Note: the PDK is modified. The flow below ran on ASAP7 with modified .lib files, in which the cells' delays, pin capacitances and power were randomly rescaled. The results are therefore not those of the original ASAP7. The other PDK files (.lef, .gds, wire RC) are unchanged.

## src/rtl/bch_syndrome_gen.sv

```systemverilog
// BCH syndrome generator: serially accumulates r(alpha^j) for j = 1..2T by Horner's rule,
// then streams S1..S(2T) out one per handshake.
module bch_syndrome_gen #(
    parameter int unsigned         C_M         = 5,
    parameter int unsigned         C_N         = 31,
    parameter int unsigned         C_T         = 3,
    parameter logic [C_M-1:0]      C_POLY_PRIM = 5'h05
) (
    input  logic                            I_clk,
    input  logic                            I_rst,
    input  logic                            I_Bit,
    input  logic                            I_Bit_v,
    output logic                            O_Bit_rdy,
    output logic [C_M-1:0]                  O_Synd,
    output logic [$clog2(2*C_T+1)-1:0]      O_Synd_idx,
    output logic                            O_Synd_v,
    input  logic                            I_Synd_rdy,
    output logic                            O_Err
);

    localparam int unsigned NumSynd = 2 * C_T;
    localparam int unsigned IdxW    = $clog2(NumSynd + 1);
    localparam int unsigned CntW    = $clog2(C_N);

    typedef enum logic [0:0] {StAcc, StDump} state_e;

    // Multiply a field element by alpha (shift, reduce by the primitive polynomial).
    function automatic logic [C_M-1:0] gf_mul_alpha(input logic [C_M-1:0] x);
        logic [C_M-1:0] sh;
        sh = {x[C_M-2:0], 1'b0};
        return x[C_M-1] ? (sh ^ C_POLY_PRIM) : sh;
    endfunction

    // Multiply by alpha^p with p <= NumSynd; p is constant per call site.
    function automatic logic [C_M-1:0] gf_mul_alpha_pow(input logic [C_M-1:0] x,
                                                         input int unsigned p);
        logic [C_M-1:0] y;
        y = x;
        for (int unsigned i = 0; i < NumSynd; i++) begin
            if (i < p) y = gf_mul_alpha(y);
        end
        return y;
    endfunction

    state_e              state_q, state_d;
    logic [CntW-1:0]     cnt_q, cnt_d;
    logic [IdxW-1:0]     idx_q, idx_d;
    logic                err_q, err_d;
    logic [C_M-1:0]      s_q [NumSynd];
    logic [C_M-1:0]      s_d [NumSynd];
    logic [C_M-1:0]      s_horner [NumSynd];
    logic                any_nonzero;

    // Horner step for every syndrome in parallel, and whether any result is nonzero.
    always_comb begin
        any_nonzero = 1'b0;
        for (int unsigned i = 0; i < NumSynd; i++) begin
            s_horner[i] = gf_mul_alpha_pow(s_q[i], i + 1) ^ {{(C_M-1){1'b0}}, I_Bit};
            any_nonzero = any_nonzero | (|s_horner[i]);
        end
    end

    // Next-state logic: accumulate bits in StAcc, walk the syndrome index in StDump.
    always_comb begin
        state_d = state_q;
        cnt_d   = cnt_q;
        idx_d   = idx_q;
        err_d   = err_q;
        for (int unsigned i = 0; i < NumSynd; i++) s_d[i] = s_q[i];

        unique case (state_q)
            StAcc: begin
                if (I_Bit_v) begin
                    for (int unsigned i = 0; i < NumSynd; i++) s_d[i] = s_horner[i];
                    err_d = any_nonzero;
                    if (cnt_q == CntW'(C_N - 1)) begin
                        cnt_d   = '0;
                        state_d = StDump;
                    end else begin
                        cnt_d = cnt_q + 1'b1;
                    end
                end
            end
            StDump: begin
                if (I_Synd_rdy) begin
                    if (idx_q == IdxW'(NumSynd)) begin
                        idx_d   = IdxW'(1);
                        state_d = StAcc;
                        // Cleared so the next codeword starts its Horner chain from zero.
                        for (int unsigned i = 0; i < NumSynd; i++) s_d[i] = '0;
                    end else begin
                        idx_d = idx_q + 1'b1;
                    end
                end
            end
            default: state_d = StAcc;
        endcase
    end

    // State registers with synchronous reset.
    always_ff @(posedge I_clk) begin
        if (I_rst) begin
            state_q <= StAcc;
            cnt_q   <= '0;
            idx_q   <= IdxW'(1);
            err_q   <= 1'b0;
            for (int unsigned i = 0; i < NumSynd; i++) s_q[i] <= '0;
        end else begin
            state_q <= state_d;
            cnt_q   <= cnt_d;
            idx_q   <= idx_d;
            err_q   <= err_d;
            for (int unsigned i = 0; i < NumSynd; i++) s_q[i] <= s_d[i];
        end
    end

    // Outputs: handshakes from state, syndrome muxed from registers by the current index.
    always_comb begin
        O_Bit_rdy  = (state_q == StAcc);
        O_Synd_v   = (state_q == StDump);
        O_Synd_idx = idx_q;
        O_Err      = err_q;
        O_Synd     = '0;
        for (int unsigned i = 0; i < NumSynd; i++) begin
            if (idx_q == IdxW'(i + 1)) O_Synd = s_q[i];
        end
    end

endmodule

```

## config.mk

```make
export PLATFORM = asap7
export DESIGN_NAME = bch_syndrome_gen
export DESIGN_NICKNAME = d
export VERILOG_FILES = /design/src/rtl/bch_syndrome_gen.sv
export SDC_FILE = /design/constraint.sdc
export NUM_CORES = 1
export LEC_CHECK = 0
export BC_NLDM_LIB_FILES = /design/modified/asap7sc7p5t_AO_RVT_FF_nldm_211120.lib /design/modified/asap7sc7p5t_INVBUF_RVT_FF_nldm_220122.lib /design/modified/asap7sc7p5t_OA_RVT_FF_nldm_211120.lib /design/modified/asap7sc7p5t_SIMPLE_RVT_FF_nldm_211120.lib /design/modified/asap7sc7p5t_SEQ_RVT_FF_nldm_220123.lib
export BUFFER_PORTS_ARGS = -buffer_cell BUFx2_ASAP7_75t_R
export CAP_MARGIN = 20
export CORE_MARGIN = 1
export CORE_UTILIZATION = 58
export CORNER = BC
export DETAILED_ROUTE_END_ITERATION = 6
export GPL_TIMING_DRIVEN = 0
export PLACE_DENSITY_LB_ADDON = 0.05
export RECOVER_POWER = 25
export SLEW_MARGIN = 20
export SYNTH_ARGS = -nofsm -noshare
export SYNTH_HDL_FRONTEND = slang
export SYNTH_SLANG_ARGS = --single-unit
```

## constraint.sdc

```tcl
# times in ps, capacitances in fF
create_clock -name I_clk -period 400 [get_ports I_clk]
set_clock_uncertainty 20 [all_clocks]
set_input_delay 80 -clock I_clk [delete_from_list [all_inputs] [get_ports I_clk]]
set_output_delay 80 -clock I_clk [all_outputs]
set_load 0.5 [all_outputs]
```

## asap7_excerpts/config.mk

```make
# Excerpt of asap7/config.mk
# The design's config.mk overrides what is set with ?=.
export DONT_USE_CELLS          = *x1p*_ASAP7* *xp*_ASAP7*
export DONT_USE_CELLS          += SDF* ICG*
export IO_PLACER_H             ?= M4
export IO_PLACER_V             ?= M5
export PLACE_DENSITY ?= 0.60
export MIN_ROUTING_LAYER       ?= M2
export MIN_CLK_ROUTING_LAYER   ?= M4
export MAX_ROUTING_LAYER       ?= M7
```

## asap7_excerpts/tech.lef

```lef
# Excerpt of asap7/lef/asap7_tech_1x_201209.lef
LAYER M2
  TYPE ROUTING ;
  DIRECTION HORIZONTAL ;
  WIDTH 0.018 ;
  PITCH 0.045 0.036 ;
END M2
LAYER M3
  TYPE ROUTING ;
  DIRECTION VERTICAL ;
  PITCH 0.036 ;
  WIDTH 0.018 ;
END M3
LAYER M4
  TYPE ROUTING ;
  DIRECTION HORIZONTAL ;
  PITCH 0.048 ;
  WIDTH 0.024 ;
END M4
LAYER M5
  TYPE ROUTING ;
  DIRECTION VERTICAL ;
  PITCH 0.048 ;
  WIDTH 0.024 ;
END M5
LAYER M6
  TYPE ROUTING ;
  DIRECTION HORIZONTAL ;
  PITCH 0.064 ;
  WIDTH 0.032 ;
END M6
LAYER M7
  TYPE ROUTING ;
  DIRECTION VERTICAL ;
  PITCH 0.064 ;
  WIDTH 0.032 ;
  TYPE ROUTING ;
  DIRECTION VERTICAL ;
END M7
# Excerpt of asap7/lef/asap7sc7p5t_28_R_1x_220121a.lef
SITE asap7sc7p5t
  CLASS CORE ;
  SIZE 0.054 BY 0.270 ;
END asap7sc7p5t
```

## asap7_excerpts/setRC.tcl

```tcl
# Excerpt of asap7/setRC.tcl
# Resistance in kohm and capacitance in fF, per um of wire. Final timing uses extracted values instead.
set_layer_rc -layer M2 -resistance 4.62311E-02 -capacitance 1.84542E-01
set_layer_rc -layer M3 -resistance 3.63251E-02 -capacitance 1.53955E-01
set_layer_rc -layer M4 -resistance 2.03083E-02 -capacitance 1.89434E-01
set_layer_rc -layer M5 -resistance 1.93005E-02 -capacitance 1.71593E-01
set_layer_rc -layer M6 -resistance 1.18619E-02 -capacitance 1.76146E-01
set_layer_rc -layer M7 -resistance 1.25311E-02 -capacitance 1.47030E-01
set_wire_rc -signal -resistance 3.23151E-02 -capacitance 1.73323E-01
set_wire_rc -clock -resistance 5.13971E-02 -capacitance 1.44549E-01
```

## asap7_excerpts/modified/cells.lib

```liberty
/* modified .lib (not the original values) */
/* Excerpt of the modified library that the flow read. It holds, for a selection of cell families,
   the type with the most total area after synthesis of run 1. It also covers part of the worst
   setup path after layout of run 1. Delay tables are given for some arcs of that path, cut to the
   rows and columns near its slews and loads. Where several tables fit an arc's edges, the slowest
   sets its delay; tables that set no delay on this path are left out. Further tables are examples,
   with their first few index points only. All files have the units and conditions of the first.
   Everything else is left out. */
/* /design/modified/asap7sc7p5t_AO_RVT_FF_nldm_211120.lib (modified) */
library (asap7sc7p5t_AO_RVT_FF_nldm_211120) {
  delay_model : table_lookup;
  capacitive_load_unit (1,ff);
  leakage_power_unit : "1pW";
  time_unit : "1ps";
  voltage_unit : "1V";
  nom_voltage : 0.77;
  lu_table_template (delay_template_7x7_x1) {
    variable_1 : input_net_transition;
    variable_2 : total_output_net_capacitance;
  }
  cell (AO21x1_ASAP7_75t_R) {
    area : 0.08748;
    leakage_power () {
      value : 46.7486;
    }
    pin (Y) {
      direction : output;
      function : "(A1 * A2) + (B)";
      max_capacitance : 46.08;
    }
    pin (A1) {
      direction : input;
      capacitance : 0.855611;
    }
    pin (A2) {
      direction : input;
      capacitance : 0.875159;
    }
    pin (B) {
      direction : input;
      capacitance : 0.875559;
    }
  }
  cell (AO22x1_ASAP7_75t_R) {
    area : 0.13122;
    pin (Y) {
      direction : output;
      function : "(A1 * A2) + (B1 * B2)";
      max_capacitance : 46.08;
      timing () {
        related_pin : "B1";
        timing_sense : positive_unate;
        timing_type : combinational;
        when : "(!A1 * A2 * B2)";
        cell_fall (delay_template_7x7_x1) {
          index_1 ("5, 10");
          index_2 ("0.72, 1.44");
          values ( \
            "16.4706, 18.6498", \
            "17.759, 19.9338" \
          );
        }
      }
    }
    pin (A1) {
      direction : input;
      capacitance : 0.572867;
    }
    pin (A2) {
      direction : input;
      capacitance : 0.622508;
    }
    pin (B1) {
      direction : input;
      capacitance : 0.606491;
    }
    pin (B2) {
      direction : input;
      capacitance : 0.643258;
    }
  }
}
/* /design/modified/asap7sc7p5t_INVBUF_RVT_FF_nldm_220122.lib (modified) */
library (asap7sc7p5t_INVBUF_RVT_FF_nldm_211120) {
  lu_table_template (delay_template_7x7_x1) {
    variable_1 : input_net_transition;
    variable_2 : total_output_net_capacitance;
  }
  cell (BUFx2_ASAP7_75t_R) {
    area : 0.0729;
    leakage_power () {
      value : 84.3692;
    }
    pin (Y) {
      direction : output;
      function : "A";
      max_capacitance : 92.16;
      timing () {
        related_pin : "A";
        timing_sense : positive_unate;
        timing_type : combinational;
        cell_rise (delay_template_7x7_x1) {
          index_1 ("10, 20");
          index_2 ("2.88, 5.76, 11.52");
          values ( \
            "11.8441, 14.7577, 20.2663", \
            "13.7741, 16.6803, 22.1881" \
          );
        }
      }
    }
    pin (A) {
      direction : input;
      capacitance : 0.727073;
    }
  }
  cell (INVx1_ASAP7_75t_R) {
    area : 0.04374;
    leakage_power () {
      value : 30.9854;
    }
    pin (Y) {
      direction : output;
      function : "!A";
      max_capacitance : 46.08;
    }
    pin (A) {
      direction : input;
      capacitance : 0.676879;
    }
  }
  cell (INVx2_ASAP7_75t_R) {
    area : 0.05832;
    pin (Y) {
      direction : output;
      function : "!A";
      max_capacitance : 92.16;
      timing () {
        related_pin : "A";
        timing_sense : negative_unate;
        timing_type : combinational;
        cell_fall (delay_template_7x7_x1) {
          index_1 ("10, 20, 40, 80");
          index_2 ("5.76, 11.52");
          values ( \
            "9.59468, 15.389", \
            "12.1699, 18.0689", \
            "15.8037, 23.2067", \
            "20.287, 30.4062" \
          );
        }
      }
    }
    pin (A) {
      direction : input;
      capacitance : 1.30725;
    }
  }
}
/* /design/modified/asap7sc7p5t_OA_RVT_FF_nldm_211120.lib (modified) */
library (asap7sc7p5t_OA_RVT_FF_nldm_211120) {
  lu_table_template (delay_template_7x7_x1) {
    variable_1 : input_net_transition;
    variable_2 : total_output_net_capacitance;
  }
  power_lut_template (power_template_7x7_x1) {
    variable_1 : input_transition_time;
    variable_2 : total_output_net_capacitance;
  }
  cell (OAI22x1_ASAP7_75t_R) {
    area : 0.1458;
    leakage_power () {
      value : 98.464;
    }
    pin (Y) {
      direction : output;
      function : "(!A1 * !A2) + (!B1 * !B2)";
      max_capacitance : 46.08;
      timing () {
        related_pin : "A2";
        timing_sense : negative_unate;
        timing_type : combinational;
        when : "(!A1 * B1 * !B2)";
        cell_fall (delay_template_7x7_x1) {
          index_1 ("20, 40");
          index_2 ("0.72, 1.44");
          values ( \
            "5.50288, 6.53718", \
            "6.82009, 8.19391" \
          );
        }
      }
      internal_power () {
        related_pin : "B2";
        when : "(!A1 * A2 * !B1)";
        rise_power (power_template_7x7_x1) {
          index_1 ("5, 10, 20");
          index_2 ("0.72, 1.44");
          values ( \
            "0.594829, 0.596407", \
            "0.584636, 0.585123", \
            "0.582796, 0.583978" \
          );
        }
      }
    }
    pin (A1) {
      direction : input;
      capacitance : 1.36531;
    }
    pin (A2) {
      direction : input;
      capacitance : 1.52212;
    }
    pin (B1) {
      direction : input;
      capacitance : 1.259;
    }
    pin (B2) {
      direction : input;
      capacitance : 1.42416;
    }
  }
}
/* /design/modified/asap7sc7p5t_SIMPLE_RVT_FF_nldm_211120.lib (modified) */
library (asap7sc7p5t_SIMPLE_RVT_FF_nldm_250407) {
  lu_table_template (delay_template_7x7) {
    variable_1 : input_net_transition;
    variable_2 : total_output_net_capacitance;
  }
  power_lut_template (power_template_7x7) {
    variable_1 : input_transition_time;
    variable_2 : total_output_net_capacitance;
  }
  cell (AND2x2_ASAP7_75t_R) {
    area : 0.08748;
    cell_leakage_power : 71.2838;
    leakage_power () {
      value : 71.2838;
    }
    pin (Y) {
      direction : output;
      function : "(A * B)";
      max_capacitance : 92.16;
      timing () {
        related_pin : "A";
        timing_sense : positive_unate;
        timing_type : combinational;
        cell_rise (delay_template_7x7) {
          index_1 ("5, 10");
          index_2 ("1.44, 2.88");
          values ( \
            "12.6074, 14.7662", \
            "13.4489, 15.6056" \
          );
        }
      }
    }
    pin (A) {
      direction : input;
      capacitance : 0.554216;
    }
    pin (B) {
      direction : input;
      capacitance : 0.565471;
    }
  }
  cell (NAND2x1_ASAP7_75t_R) {
    area : 0.08748;
    cell_leakage_power : 75.2135;
    leakage_power () {
      value : 75.2135;
    }
    pin (Y) {
      direction : output;
      function : "(!A) + (!B)";
      max_capacitance : 46.08;
      timing () {
        related_pin : "A";
        timing_sense : negative_unate;
        timing_type : combinational;
        cell_rise (delay_template_7x7) {
          index_1 ("20, 40");
          index_2 ("1.44, 2.88, 5.76");
          values ( \
            "13.5156, 17.2629, 24.3357", \
            "18.0068, 22.8893, 30.8108" \
          );
        }
      }
    }
    pin (A) {
      direction : input;
      capacitance : 1.08977;
    }
    pin (B) {
      direction : input;
      capacitance : 1.09136;
    }
  }
  cell (NOR2x1_ASAP7_75t_R) {
    area : 0.08748;
    cell_leakage_power : 43.5793;
    leakage_power () {
      value : 43.5793;
    }
    pin (Y) {
      direction : output;
      function : "(!A * !B)";
      max_capacitance : 46.08;
      timing () {
        related_pin : "A";
        timing_sense : negative_unate;
        timing_type : combinational;
        cell_rise (delay_template_7x7) {
          index_1 ("5, 10");
          index_2 ("0.72, 1.44");
          values ( \
            "5.76612, 7.3715", \
            "6.80184, 8.45846" \
          );
        }
      }
    }
    pin (A) {
      direction : input;
      capacitance : 1.63416;
    }
    pin (B) {
      direction : input;
      capacitance : 1.65629;
    }
  }
  cell (OR3x1_ASAP7_75t_R) {
    area : 0.08748;
    cell_leakage_power : 66.2541;
    leakage_power () {
      value : 66.2541;
    }
    pin (Y) {
      direction : output;
      function : "(A) + (B) + (C)";
      max_capacitance : 46.08;
      timing () {
        related_pin : "A";
        timing_sense : positive_unate;
        timing_type : combinational;
        cell_rise (delay_template_7x7) {
          index_1 ("5, 10, 20");
          index_2 ("0.72, 1.44, 2.88");
          values ( \
            "10.1852, 12.3074, 16.2851", \
            "11.62, 13.7449, 17.7303", \
            "13.5799, 15.7353, 19.7752" \
          );
        }
      }
    }
    pin (A) {
      direction : input;
      capacitance : 0.85634;
    }
    pin (B) {
      direction : input;
      capacitance : 0.803275;
    }
    pin (C) {
      direction : input;
      capacitance : 0.846611;
    }
  }
  cell (XNOR2x2_ASAP7_75t_R) {
    area : 0.16038;
    cell_leakage_power : 103.425;
    leakage_power () {
      value : 103.425;
    }
    pin (Y) {
      direction : output;
      function : "(A * B) + (!A * !B)";
      max_capacitance : 92.16;
      timing () {
        related_pin : "A";
        timing_sense : non_unate;
        timing_type : combinational;
        cell_rise (delay_template_7x7) {
          index_1 ("5, 10");
          index_2 ("1.44, 2.88, 5.76");
          values ( \
            "14.5147, 16.1019, 18.9514", \
            "15.3235, 16.9144, 19.7611" \
          );
        }
      }
      internal_power () {
        related_pin : "B";
        rise_power (power_template_7x7) {
          index_1 ("5, 10");
          index_2 ("1.44, 2.88");
          values ( \
            "1.66564, 1.69192", \
            "1.64973, 1.67444" \
          );
        }
      }
    }
    pin (A) {
      direction : input;
      capacitance : 1.0606;
    }
    pin (B) {
      direction : input;
      capacitance : 0.994053;
    }
  }
}
/* /design/modified/asap7sc7p5t_SEQ_RVT_FF_nldm_220123.lib (modified) */
library (asap7sc7p5t_SEQ_RVT_FF_nldm_220123) {
  lu_table_template (delay_template_7x7) {
    variable_1 : input_net_transition;
    variable_2 : total_output_net_capacitance;
  }
  power_lut_template (passive_power_template_7x1) {
    variable_1 : input_transition_time;
  }
  cell (DFFHQNx1_ASAP7_75t_R) {
    area : 0.2916;
    leakage_power () {
      value : 134.121;
    }
    pin (QN) {
      direction : output;
      function : "IQN";
      max_capacitance : 46.08;
      timing () {
        related_pin : "CLK";
        timing_sense : non_unate;
        timing_type : rising_edge;
        cell_rise (delay_template_7x7) {
          index_1 ("10, 20");
          index_2 ("0.72, 1.44");
          values ( \
            "30.7352, 33.5988", \
            "32.9658, 35.8657" \
          );
        }
      }
    }
    pin (CLK) {
      direction : input;
      capacitance : 0.54289;
      internal_power () {
        when : "(!D * !QN)";
        fall_power (passive_power_template_7x1) {
          index_1 ("5, 10, 20");
          values ( \
            "0.678842, 0.673363, 0.668486" \
          );
        }
      }
    }
    pin (D) {
      direction : input;
      capacitance : 0.646204;
    }
    ff (IQN,IQNN) {
      clocked_on : "CLK";
      next_state : "!D";
    }
  }
}
```

Results with the modified .lib:
; Cells and area after synthesis of run 1, for the excerpt's cell types
[synth_cells_by_type]
columns = lib_cell, count, area_um2
row1 = DFFHQNx1, 40, 11.664
row2 = OAI22x1, 24, 3.499
row3 = XNOR2x2, 20, 3.208
row4 = AND2x2, 20, 1.750
row5 = AO21x1, 18, 1.575
row6 = NAND2x1, 17, 1.487
row7 = OR3x1, 14, 1.225
row8 = INVx1, 18, 0.787
row9 = BUFx2, 10, 0.729
row10 = NOR2x1, 3, 0.262
row11 = AO22x1, 1, 0.131
row12 = INVx2, 2, 0.117
row13 = other types (23), 83, 10.221
row14 = all cells, 270, 36.654

; Slew, load and delay along the final worst setup path of run 1
; With extracted wires. A load is pins plus wire; the timer also models wire resistance, so a delay can differ from the table's value at that load.
[layout_path_start]
path_type = flip-flop to output port
launch_clk_at_ps = 28.6
[layout_path_arcs]
columns = lib_cell, arc, edge_in_out, wire_delay_in_ps, input_transition_ps, output_load_fF, cell_delay_ps, out_arrival_ps
row1 = DFFHQNx1, CLK -> QN, rise -> rise, 0.0, 18.8, 0.86, 33.2, 61.9
row2 = BUFx2, A -> Y, rise -> rise, 0.1, 11.6, 10.29, 18.7, 80.6
row3 = INVx2, A -> Y, rise -> fall, 0.7, 25.4, 8.57, 15.6, 96.9
row4 = NAND2x1, A -> Y, fall -> rise, 1.5, 24.2, 4.89, 23.3, 121.6
row5 = OAI22x1, A2 -> Y, rise -> fall, 0.3, 33.9, 0.85, 6.6, 128.6
row6 = AO22x1, B1 -> Y, fall -> fall, 0.1, 8.8, 0.93, 18.1, 146.7
row7 = AO21x1, B -> Y, fall -> fall, 0.1, 8.4, 0.77, 14.6, 161.4
row8 = BUFx2, A -> Y, fall -> fall, 0.0, 7.0, 0.74, 9.2, 170.7
[layout_path_end]
t_arrival_ps = 170.7
t_required_ps = 300.0
setup_slack_ps = 129.3

Results with the modified .lib:
==> summary.md, run 1 <==
| Metric | Value |
|---|---|
| Relative slew margins | `79.9%` |
| Cells after Synth | `270` |
| All-layer global routing usage | `9.09%` |
| GR Util M4 | `1.94%` |
| Critical Path Slowest Stage Cell | `DFFHQNx1` |
| CTS resizes | `0` |
| # DRC | `0` |
| Max IR drop VDD | `around 0.0017 V` |
| Critical path, cell by cell | `BUFx2 -> INVx2 -> NAND2x1 -> OAI22x1 -> AO22x1 -> AO21x1 -> BUFx2` |
| RSZ-0062 raised after global routing | `false` |
| Post-synth cell types | `35` |
| Area occupied by multi-input gates | `about 22 um2` |
| Chip height | `~9.9 um` |
| Fin crit share | `67.7%` |
| Syn Area/Cell | `about 0.14 um2` |
| Max clock buf depth | `2` |
| Routed WL | `711 um` |
| Core area | `just over 60 um2` |
| Row count | `29` |
| Final-layout fill cell count | `roughly 340` |
| Inserted Clock Buffers | `5` |
| Total congestion overflow | `0` |
| Die area | `99.0 um2` |
| Syn nets | `roughly 280` |
| Number of global-route vias before repair | `2278` |
| Worst setup path startpoint | `O_Synd_idx[2]` |
| CTS Hold Bufs | `0` |
| Worst-Skew Late Latency | `29 ps` |
| Max Freq | `3690 MHz` |
| Netlist Area Pre-Place | `36.7 um2` |
| Hold WC Path Type | `reg -> reg` |
| Busiest layer in global routing | `M2` |
| Dpl cells | `342` |
| IO Pins | `16` |
| YS warnings | `2` |
| Num Clock Sinks | `40` |
| TritonCTS clock tree | `built` |
| Starting DRC count in detailed routing | `between 60 and 70` |
| Crit Path Class | `reg -> out` |
| #FFs+latches synth | `40` |
| RR Startpoint | `O_Synd_v` |
| Buffers added on ports | `14` |
| Final hold violations | `0` |
| Power Total | `~310 uW` |
| GP Congestion | `0.562` |
| Static Leakage | `21.5 nW` |
| Final TNS setup | `0 ps` |
| Crit Path Max Fanout | `10` |
| Clk root buf | `BUFx2` |
| Sequential cell area fraction in the yosys report | `a little under a third` |
| Clk slew on worst S/H paths | `19 ps` |
| Final nets | `296` |
| Drt via density | `7.12` |
| Cell mode on critical path | `BUFx2` |
| Via count | `2485` |
| MaxCap Viol Count | `0` |
| M2 Usage GRT | `between 20% and 30%` |
| Worst min-delay path startpoint | `O_Err` |
| Initial Util | `59.4%` |
| Slew @ Worst Pin | `64.3 ps` |
| Ant. Diodes | `0` |
| Final min period | `271 ps` |
| Register area | `11.7 um2` |
| Non-Filler Instances | `349` |
| H-tree lvl count | `2` |
| Setup Buffers After CTS | `0` |
| Setup violators final | `0` |
| Area grow syn2layout | `8.51%` |
| CP max stage delay | `roughly 33 ps` |
| M3 Usage GRT | `17.9%` |
| Outcome | `completed` |
| PD cells | `7910 nW/um2` |
| Setup crit end kind | `output pin` |
| Slew Viols, Final | `0` |
| CP startpoint kind | `flip-flop` |
| Routed WL per cell | `2.04 um` |
| Share of layout cells above drive strength 1 | `37.5%` |
| CP Data Arrival Time | `171 ps` |
| Pin count of the biggest net entering global routing | `12` |
| First drt pass iteration count | `5` |
| DRT antenna net count | `0` |
| Overall die width | `9.95 um` |
| First-pass GRT wire length | `1.13 mm` |
| WP data required | `300 ps` |
| HPWL Detailed | `531 um` |
-- through the flow --
stage,hold WS [ps],util (%),cell area (um2),worst slack (ps)
after floorplan,17.1,-,36.7,182
after global placement,18.7,63.8,39.4,162
after detailed placement,18.8,63.8,39.4,164
after CTS,18.9,64.7,39.9,131
after global routing,21.1,64.4,39.8,122
final,18.7,64.4,39.8,129
-- power by group --
group | internal, mW | switching (mW)
combinational | 0.0443 | 0.0341
sequential | 0.147 | 0.0101
clock | 0.0278 | 0.0512
total | 0.219 | 0.0954
-- placed cells by master (no fill, tap or decap), types with 10 or more instances in the layout --
cell,count
AND2x4,10
BUFx2,31
XNOR2x2,20
INVx1,19
DFFHQNx1,40
OR3x1,14
OAI22x1,24
AO21x1,18
AOI21x1,11
NAND2x1,18
AND2x2,20
-- worst paths after layout --
| kind | end | cells past startpoint | slack [ps] |
|---|---|---|---|
| max | O_Synd[4] | 7 | 129 |
| min | O_Err | 1 | 19 |
| max reg2reg | cnt_q[4] | 5 | 212 |
| min reg2reg | O_Err | 1 | 19 |
-- cell type report --
class	count	area share, %
multi-input cells	192	56.0
flip-flops and latches	40	29.3
well taps	58	4.25
plain buffers	17	4.03
repair buffers	14	2.57
inverters	21	2.46
clock buffers	6	1.28
clock inverters	1	0.110
-- synthesized netlist by cell type, drive strengths merged --
cell type   n  area share [%]
AOI221      1            0.56
INV        21             2.7
AO221       1            0.40
OR5         1            0.32
AOI21      11             3.5
AND2       30             8.8
XNOR2      20             8.8
OA211       3            0.95
XOR2        7             3.1
AND3        9             2.1
OAI22      24             9.5
NOR2        3            0.72
DFFHQN     40              32
AO22        1            0.36
AND5        1            0.32
OR2         1            0.24
OA21        5             1.4
OA33        1            0.40
AOI22       1            0.40
AO21       18             4.3
AOI211      2            0.95
BUF        17             4.6
OR3        14             3.3
OA22        1            0.40
NAND2      19             4.9
AND4        5             1.4
OR4         7             1.9
OAI21       6             1.9
-- cells by family after synthesis --
family	share of synthesized area (%)
XOR/XNOR	11.8
AND/OR/NAND/NOR	24.0
flip-flops	31.8
buffers and inverters	7.28
AO/OA/AOI/OAI	25.1
-- registers in the layout (all words and copies together), names as in the netlist --
name        cells
s_q            30
cnt_q           5
O_Synd_idx      3
O_Err           1
O_Synd_v        1
-- worst max-delay path, delay by kind of cell (launching register included) --
family | cells | cell delay, ps
AOI/OAI and AO/OA | 3 | 39
buffers and inverters | 3 | 43
DFF | 1 | 33
and+or+nand+nor | 1 | 23
-- routing by layer --
metal / up-vias / wire length [um] / share of wire, %
M1: 979 / - / -
M3: 110 / 347 / 49
M7: - / 0 / 0
M5: 0 / 14 / 2.0
M2: 1374 / 302 / 42
M4: 22 / 46 / 6.5
M6: 0 / 0 / 0
Power figures use the tool's default switching activity.
==> run 2, diff against run 1 <==
Settings changed: ABC_AREA set to 1.
Clock period 400 ps to 270 ps, I/O delays scaled along.
Results with the modified .lib:
==> summary.md, run 2 <==
| Metric | Value |
|---|---|
| Most common cell in the netlist | `DFFHQNx1` |
| Final min period | `between 200 and 250 ps` |
| MaxCap Viol Count | `0` |
| GP Congestion | `roughly 0.53` |
| TritonCTS clock tree | `built` |
| Finished layout cell area | `41.1 um2` |
| Critical Path Slowest Stage Cell | `DFFHQNx1` |
| Setup Buffers After CTS | `0` |
| Yosys top cell area share | `30.5%` |
| Post-synth top flop | `DFFHQNx1` |
| Post-synth cell types | `31` |
| Num Clock Sinks | `40` |
| Buffers added on ports | `15` |
| Clk root buf | `BUFx2` |
| Fin crit share | `between 80% and 90%` |
| CP bufs+invs | `3` |
| Setup violators final | `0` |
| Inserted Clock Buffers | `5` |
| Setup crit end kind | `output pin` |
| Final worst setup slack | `between 30 and 40 ps` |
| Slew @ Worst Pin | `48.2 ps` |
| Leading cell type in the layout, fill and taps excluded | `DFFHQNx1` |
| Core area | `63.0 um2` |
| Overall die width | `10.1 um` |
| Via count | `~2500` |
| Hold Slack | `9.77 ps` |
| Initial Util | `60.6%` |
| Hold WC Path Type | `in -> reg` |
| Netlist Area Pre-Place | `38.2 um2` |
| PD cells | `11400 nW/um2` |
| Final hold violations | `0` |
| Routed WL per cell | `1.85 um` |
| Final nets | `316` |
| YS warnings | `2` |
| Area grow syn2layout | `7.56%` |
| CP max stage delay | `around 50 ps` |
| Final core occ | `between 60% and 70%` |
| Dpl cells | `362` |
| Most frequent cells in the layout | `DFFHQNx1 (40), NOR2x1 (31), BUFx2 (28), INVx1 (21), AND2x4 (21)` |
| Clk slew on worst S/H paths | `18 ps` |
| Routed WL | `678 um` |
| IO Pins | `16` |
| Critical path, cell by cell | `INVx2 -> BUFx4f -> OR4x1 -> AND3x1 -> NAND2x1 -> BUFx2` |
| # DRC | `0` |
| CTS resizes | `0` |
| Chip height | `10.1 um` |
| Sequential cell area fraction in the yosys report | `between 30% and 40%` |
| Top post-synthesis cells by area | `DFFHQNx1 (31%), AND2x4 (8.8%), OAI22x1 (7.6%)` |
| Power Total | `between 400 and 500 uW` |
| Crit Path Max Fanout | `10` |
| Starting DRC count in detailed routing | `34` |
| HPWL Detailed | `around 520 um` |
| Max IR drop VDD | `~0.0023 V` |
| Reg2reg setup slack | `107 ps` |
| Drt via density | `6.79` |
| Worst-Skew Late Latency | `28 ps` |
| Slew Viols, Final | `0` |
| Non-Filler Instances | `367` |
| Syn nets | `294` |
| Max clock buf depth | `2` |
| First-pass GRT wire length | `1.09 mm` |
| Dpl ws | `65.0 ps` |
| CP startpoint kind | `flip-flop` |
| #FFs+latches synth | `40` |
| Ant. Diodes | `0` |
| RSZ-0062 raised after global routing | `false` |
| CP Data Arrival Time | `163 ps` |
| List of most frequent post-synthesis cells | `DFFHQNx1 (40), NOR2x1 (31), AND2x4 (23), INVx1 (20), OAI22x1 (20)` |
| Number of global-route vias before repair | `2336` |
| Crit Path Class | `reg -> out` |
| Static Leakage | `22.9 nW` |
| Largest register by flop count | `s_q` |
| Post-synth ARST share | `0%` |
| Max Freq | `4220 MHz` |
| WP data required | `196 ps` |
| Placed Area | `41.0 um2` |
| Total congestion overflow | `0` |
| Pin count of the biggest net entering global routing | `11` |
| CTS Hold Bufs | `0` |
| H-tree lvl count | `2` |
| Worst path top cell family by delay | `flip-flops` |
| Cells after Synth | `289` |
| Outcome | `completed` |
| Row count | `29` |
| Syn Area/Cell | `0.132 um2` |
| First drt pass iteration count | `3` |
| Share of layout cells above drive strength 1 | `39.5%` |
| Die area | `102 um2` |
| Yosys top cell by area | `DFFHQNx1` |
| Largest register FFs | `30` |
| Final TNS setup | `0 ps` |
| All-layer global routing usage | `8.57%` |
| Relative slew margins | `84.9%` |
| DRT antenna net count | `0` |
==> run 2: cell types whose count changed after synthesis, sizes merged, moves of 10 or more <==
cell and change:
AO21 -10, OR3 -14, NOR2 +28, OA21 +11, XNOR2 -11, AOI21 -10
==> run 2: final timing paths <==
check	from	to	depth (start not counted)
hold / removal	I_rst	O_Synd_v	2
hold reg to reg	cnt_q[3]	cnt_q[3]	2
setup / recovery	O_Synd_idx[0]	O_Synd[0]	6
setup reg to reg	O_Synd_idx[0]	s_q[0][21]	5
==> run 2: layout make-up <==
cell class	count	area, um2
Sequential cell	40	11.7
Clock buffer	5	0.365
Buffer	16	1.49
Tap cell	58	1.69
Inverter	25	1.17
Multi-Input combinational cell	208	23.6
Timing Repair Buffer	15	1.09
Fill cell	358	21.9
==> run 2: logic make-up (layout without fill, tap and decap cells) <==
family	count (synthesis)	in the layout	synth area share, %
buffers and inverters	41	61	6.98
AO/OA/AOI/OAI	63	63	20.0
XOR/XNOR	20	20	8.40
flip-flops	40	40	30.5
AND/OR/NAND/NOR	125	125	34.1
==> run 2: metal layers <==
| layer | routed length, um | global-route usage, % | vias to the layer above | share of wire [%] |
|---|---|---|---|---|
| M1 | - | - | 1015 | - |
| M2 | 308 | 21.1 | 1358 | 45 |
| M3 | 318 | 16.4 | 105 | 47 |
| M4 | 42 | 2.27 | 14 | 6.2 |
| M5 | 10 | 1.86 | 0 | 1.5 |
| M6 | 0 | 0 | 0 | 0 |
| M7 | 0 | 0 | - | 0 |
==> run 2: report_power, final <==
part / total [mW] / switching [mW] / internal (mW) / leakage [nW]
combinational: 0.135 / 0.0657 / 0.0696 / 16.9
clock: 0.0971 / 0.0703 / 0.0268 / 0.211
sequential: 0.236 / 0.0159 / 0.220 / 5.80
==> run 2: worst reg2reg max path, delay by kind of cell, from the launching register on <==
family                 cells  stage delay (ps)
DFF                        1               49
buffers and inverters      1               17
AOI/OAI and AO/OA          2               37
and+or+nand+nor            2               35
==> run 3, diff against run 2 <==
Settings changed: BUFFER_PORTS_ARGS -buffer_cell BUFx2_ASAP7_75t_R to -buffer_cell BUFx4_ASAP7_75t_R.
Results with the modified .lib:
==> summary.md, run 3 (synthesized netlist as in run 2, its figures left out) <==
| Metric | Value |
|---|---|
| Static Leakage | `approximately 24 nW` |
| GP Congestion | `0.538` |
| Hold WC Path Type | `in -> reg` |
| RSZ-0062 raised after global routing | `false` |
| Num Clock Sinks | `40` |
| Share of layout cells above drive strength 1 | `39.7%` |
| Ant. Diodes | `0` |
| Row count | `29` |
| Max IR drop VDD | `0.00329 V` |
| CP max stage delay | `50 ps` |
| Relative slew margins | `84.9%` |
| Number of global-route vias before repair | `2357` |
| Overall die width | `just over 10 um` |
| Worst-Skew Late Latency | `29 ps` |
| Initial Util | `60.6%` |
| Setup Buffers After CTS | `0` |
| WP data required | `196 ps` |
| Cell-internal power | `337 uW` |
| Pin count of the biggest net entering global routing | `12` |
| # DRC | `0` |
| Final-layout fill cell count | `343` |
| Comb pwr share | `~28%` |
| Buffers added on ports | `15` |
| Final core occ | `66.4%` |
| Max Freq | `4160 MHz` |
| H-tree lvl count | `2` |
| Critical path, cell by cell | `INVx2 -> BUFx4f -> OR4x1 -> AND3x1 -> NAND2x1 -> BUFx4` |
| Drt via density | `roughly 6.7` |
| Routed WL | `~680 um` |
| Hold Slack | `10.8 ps` |
| CTS resizes | `0` |
| Starting DRC count in detailed routing | `64` |
| PD cells | `11900 nW/um2` |
| Setup violators final | `0` |
| Final worst setup slack | `roughly 30 ps` |
| Power Total | `just under 500 uW` |
| Routed WL per cell | `approximately 1.8 um` |
| Critical Path Slowest Stage Cell | `DFFHQNx1` |
| Area grow syn2layout | `9.43%` |
| Fin crit share | `89.0%` |
| Net switching power | `~160 uW` |
| Clk pwr share | `25.1%` |
| Clk slew on worst S/H paths | `19 ps` |
| MaxCap Viol Count | `0` |
| Die area | `between 100 and 150 um2` |
| Worst path top cell family by delay | `flip-flops` |
| Total congestion overflow | `0` |
| CTS Hold Bufs | `0` |
| Max clock buf depth | `2` |
| Slew Viols, Final | `0` |
| CP startpoint kind | `flip-flop` |
| CP Data Arrival Time | `about 170 ps` |
| Final min period | `240 ps` |
| Crit Path Max Fanout | `10` |
| Final hold violations | `0` |
| Largest register by flop count | `s_q` |
| Largest register FFs | `30` |
| Leading cell type in the layout, fill and taps excluded | `DFFHQNx1` |
| First drt pass iteration count | `3` |
| IO Pins | `16` |
| Final TNS setup | `0 ps` |
| Inserted Clock Buffers | `5` |
| Dpl ws | `62.4 ps` |
| Chip height | `10.1 um` |
| Final nets | `316` |
| Slew @ Worst Pin | `just under 50 ps` |
| TritonCTS clock tree | `built` |
| First-pass GRT wire length | `1.11 mm` |
| Setup crit end kind | `output pin` |
| HPWL Detailed | `slightly above 500 um` |
| Most frequent cells in the layout | `DFFHQNx1 (40), NOR2x1 (31), INVx1 (22), AND2x4 (21), OAI22x1 (20)` |
| Clk root buf | `BUFx2` |
| Core area | `63.0 um2` |
| Crit Path Class | `reg -> out` |
| Via count | `2485` |
| Sw Share | `32.1%` |
| CP bufs+invs | `3` |
| Outcome | `completed` |
| Sequential share of power | `47.4%` |
| DRT antenna net count | `0` |
| All-layer global routing usage | `8.68%` |
[run 3: changes by cell type in the layout (fill, tap and decap cells not counted), sizes merged]
cell,delta
INV,+2
BUF,+1
[run 3: path summary, 6_finish.rpt]
path / cells past startpoint / slack, ps / from / to
setup / recovery: 6 / 30 / O_Synd_idx[0] / O_Synd[0]
setup reg to reg: 5 / 107 / O_Synd_idx[0] / s_q[0][18]
hold reg to reg: 2 / 20 / cnt_q[3] / cnt_q[3]
hold / removal: 2 / 11 / I_rst / O_Synd_v
[run 3: through the flow]
step / cell area (um2) / std cells
3_5_place_dp: 41.4 / 362
3_3_place_gp: 41.4 / 362
4_1_cts: 42.0 / 370
6_report: 41.8 / 370
2_1_floorplan: 38.2 / 289
5_1_grt: 41.8 / 370
[run 3: final cells by class]
cell class | count | area (um2) | share of cell area (%)
Clock buffer | 6 | 0.539 | 1.29
Multi-Input combinational cell | 208 | 23.6 | 56.5
Timing Repair Buffer | 15 | 1.53 | 3.66
Inverter | 25 | 1.18 | 2.83
Sequential cell | 40 | 11.7 | 27.9
Tap cell | 58 | 1.69 | 4.05
Clock inverter | 2 | 0.0875 | 0.209
Buffer | 16 | 1.49 | 3.56
[run 3: worst reg2reg max path, stage by stage, from the launching register on]
cell	delay [ps]
DFFHQNx1	49
AND3x1	23
AO21x1	27
BUFx6f	16
OAI22x1	10
AND2x4	12
[run 3: per-layer routing]
metal	vias to the layer above	track usage, %	wire (um)
M2	1357	20.7	293
M4	15	2.39	47
M3	95	17.1	323
M5	0	1.78	10
M1	1018	-	-
M7	-	0	0
M6	0	0	0
[run 3: power by group through the flow]
stage | Combinational (mW) | Sequential (mW) | Clock (mW)
after CTS | 0.138 | 0.235 | 0.125
after global routing | 0.141 | 0.236 | 0.133
final | 0.137 | 0.235 | 0.124
after global placement | 0.137 | 0.244 | 0
after detailed placement | 0.137 | 0.243 | 0
after floorplan | 0.125 | 0.241 | 0
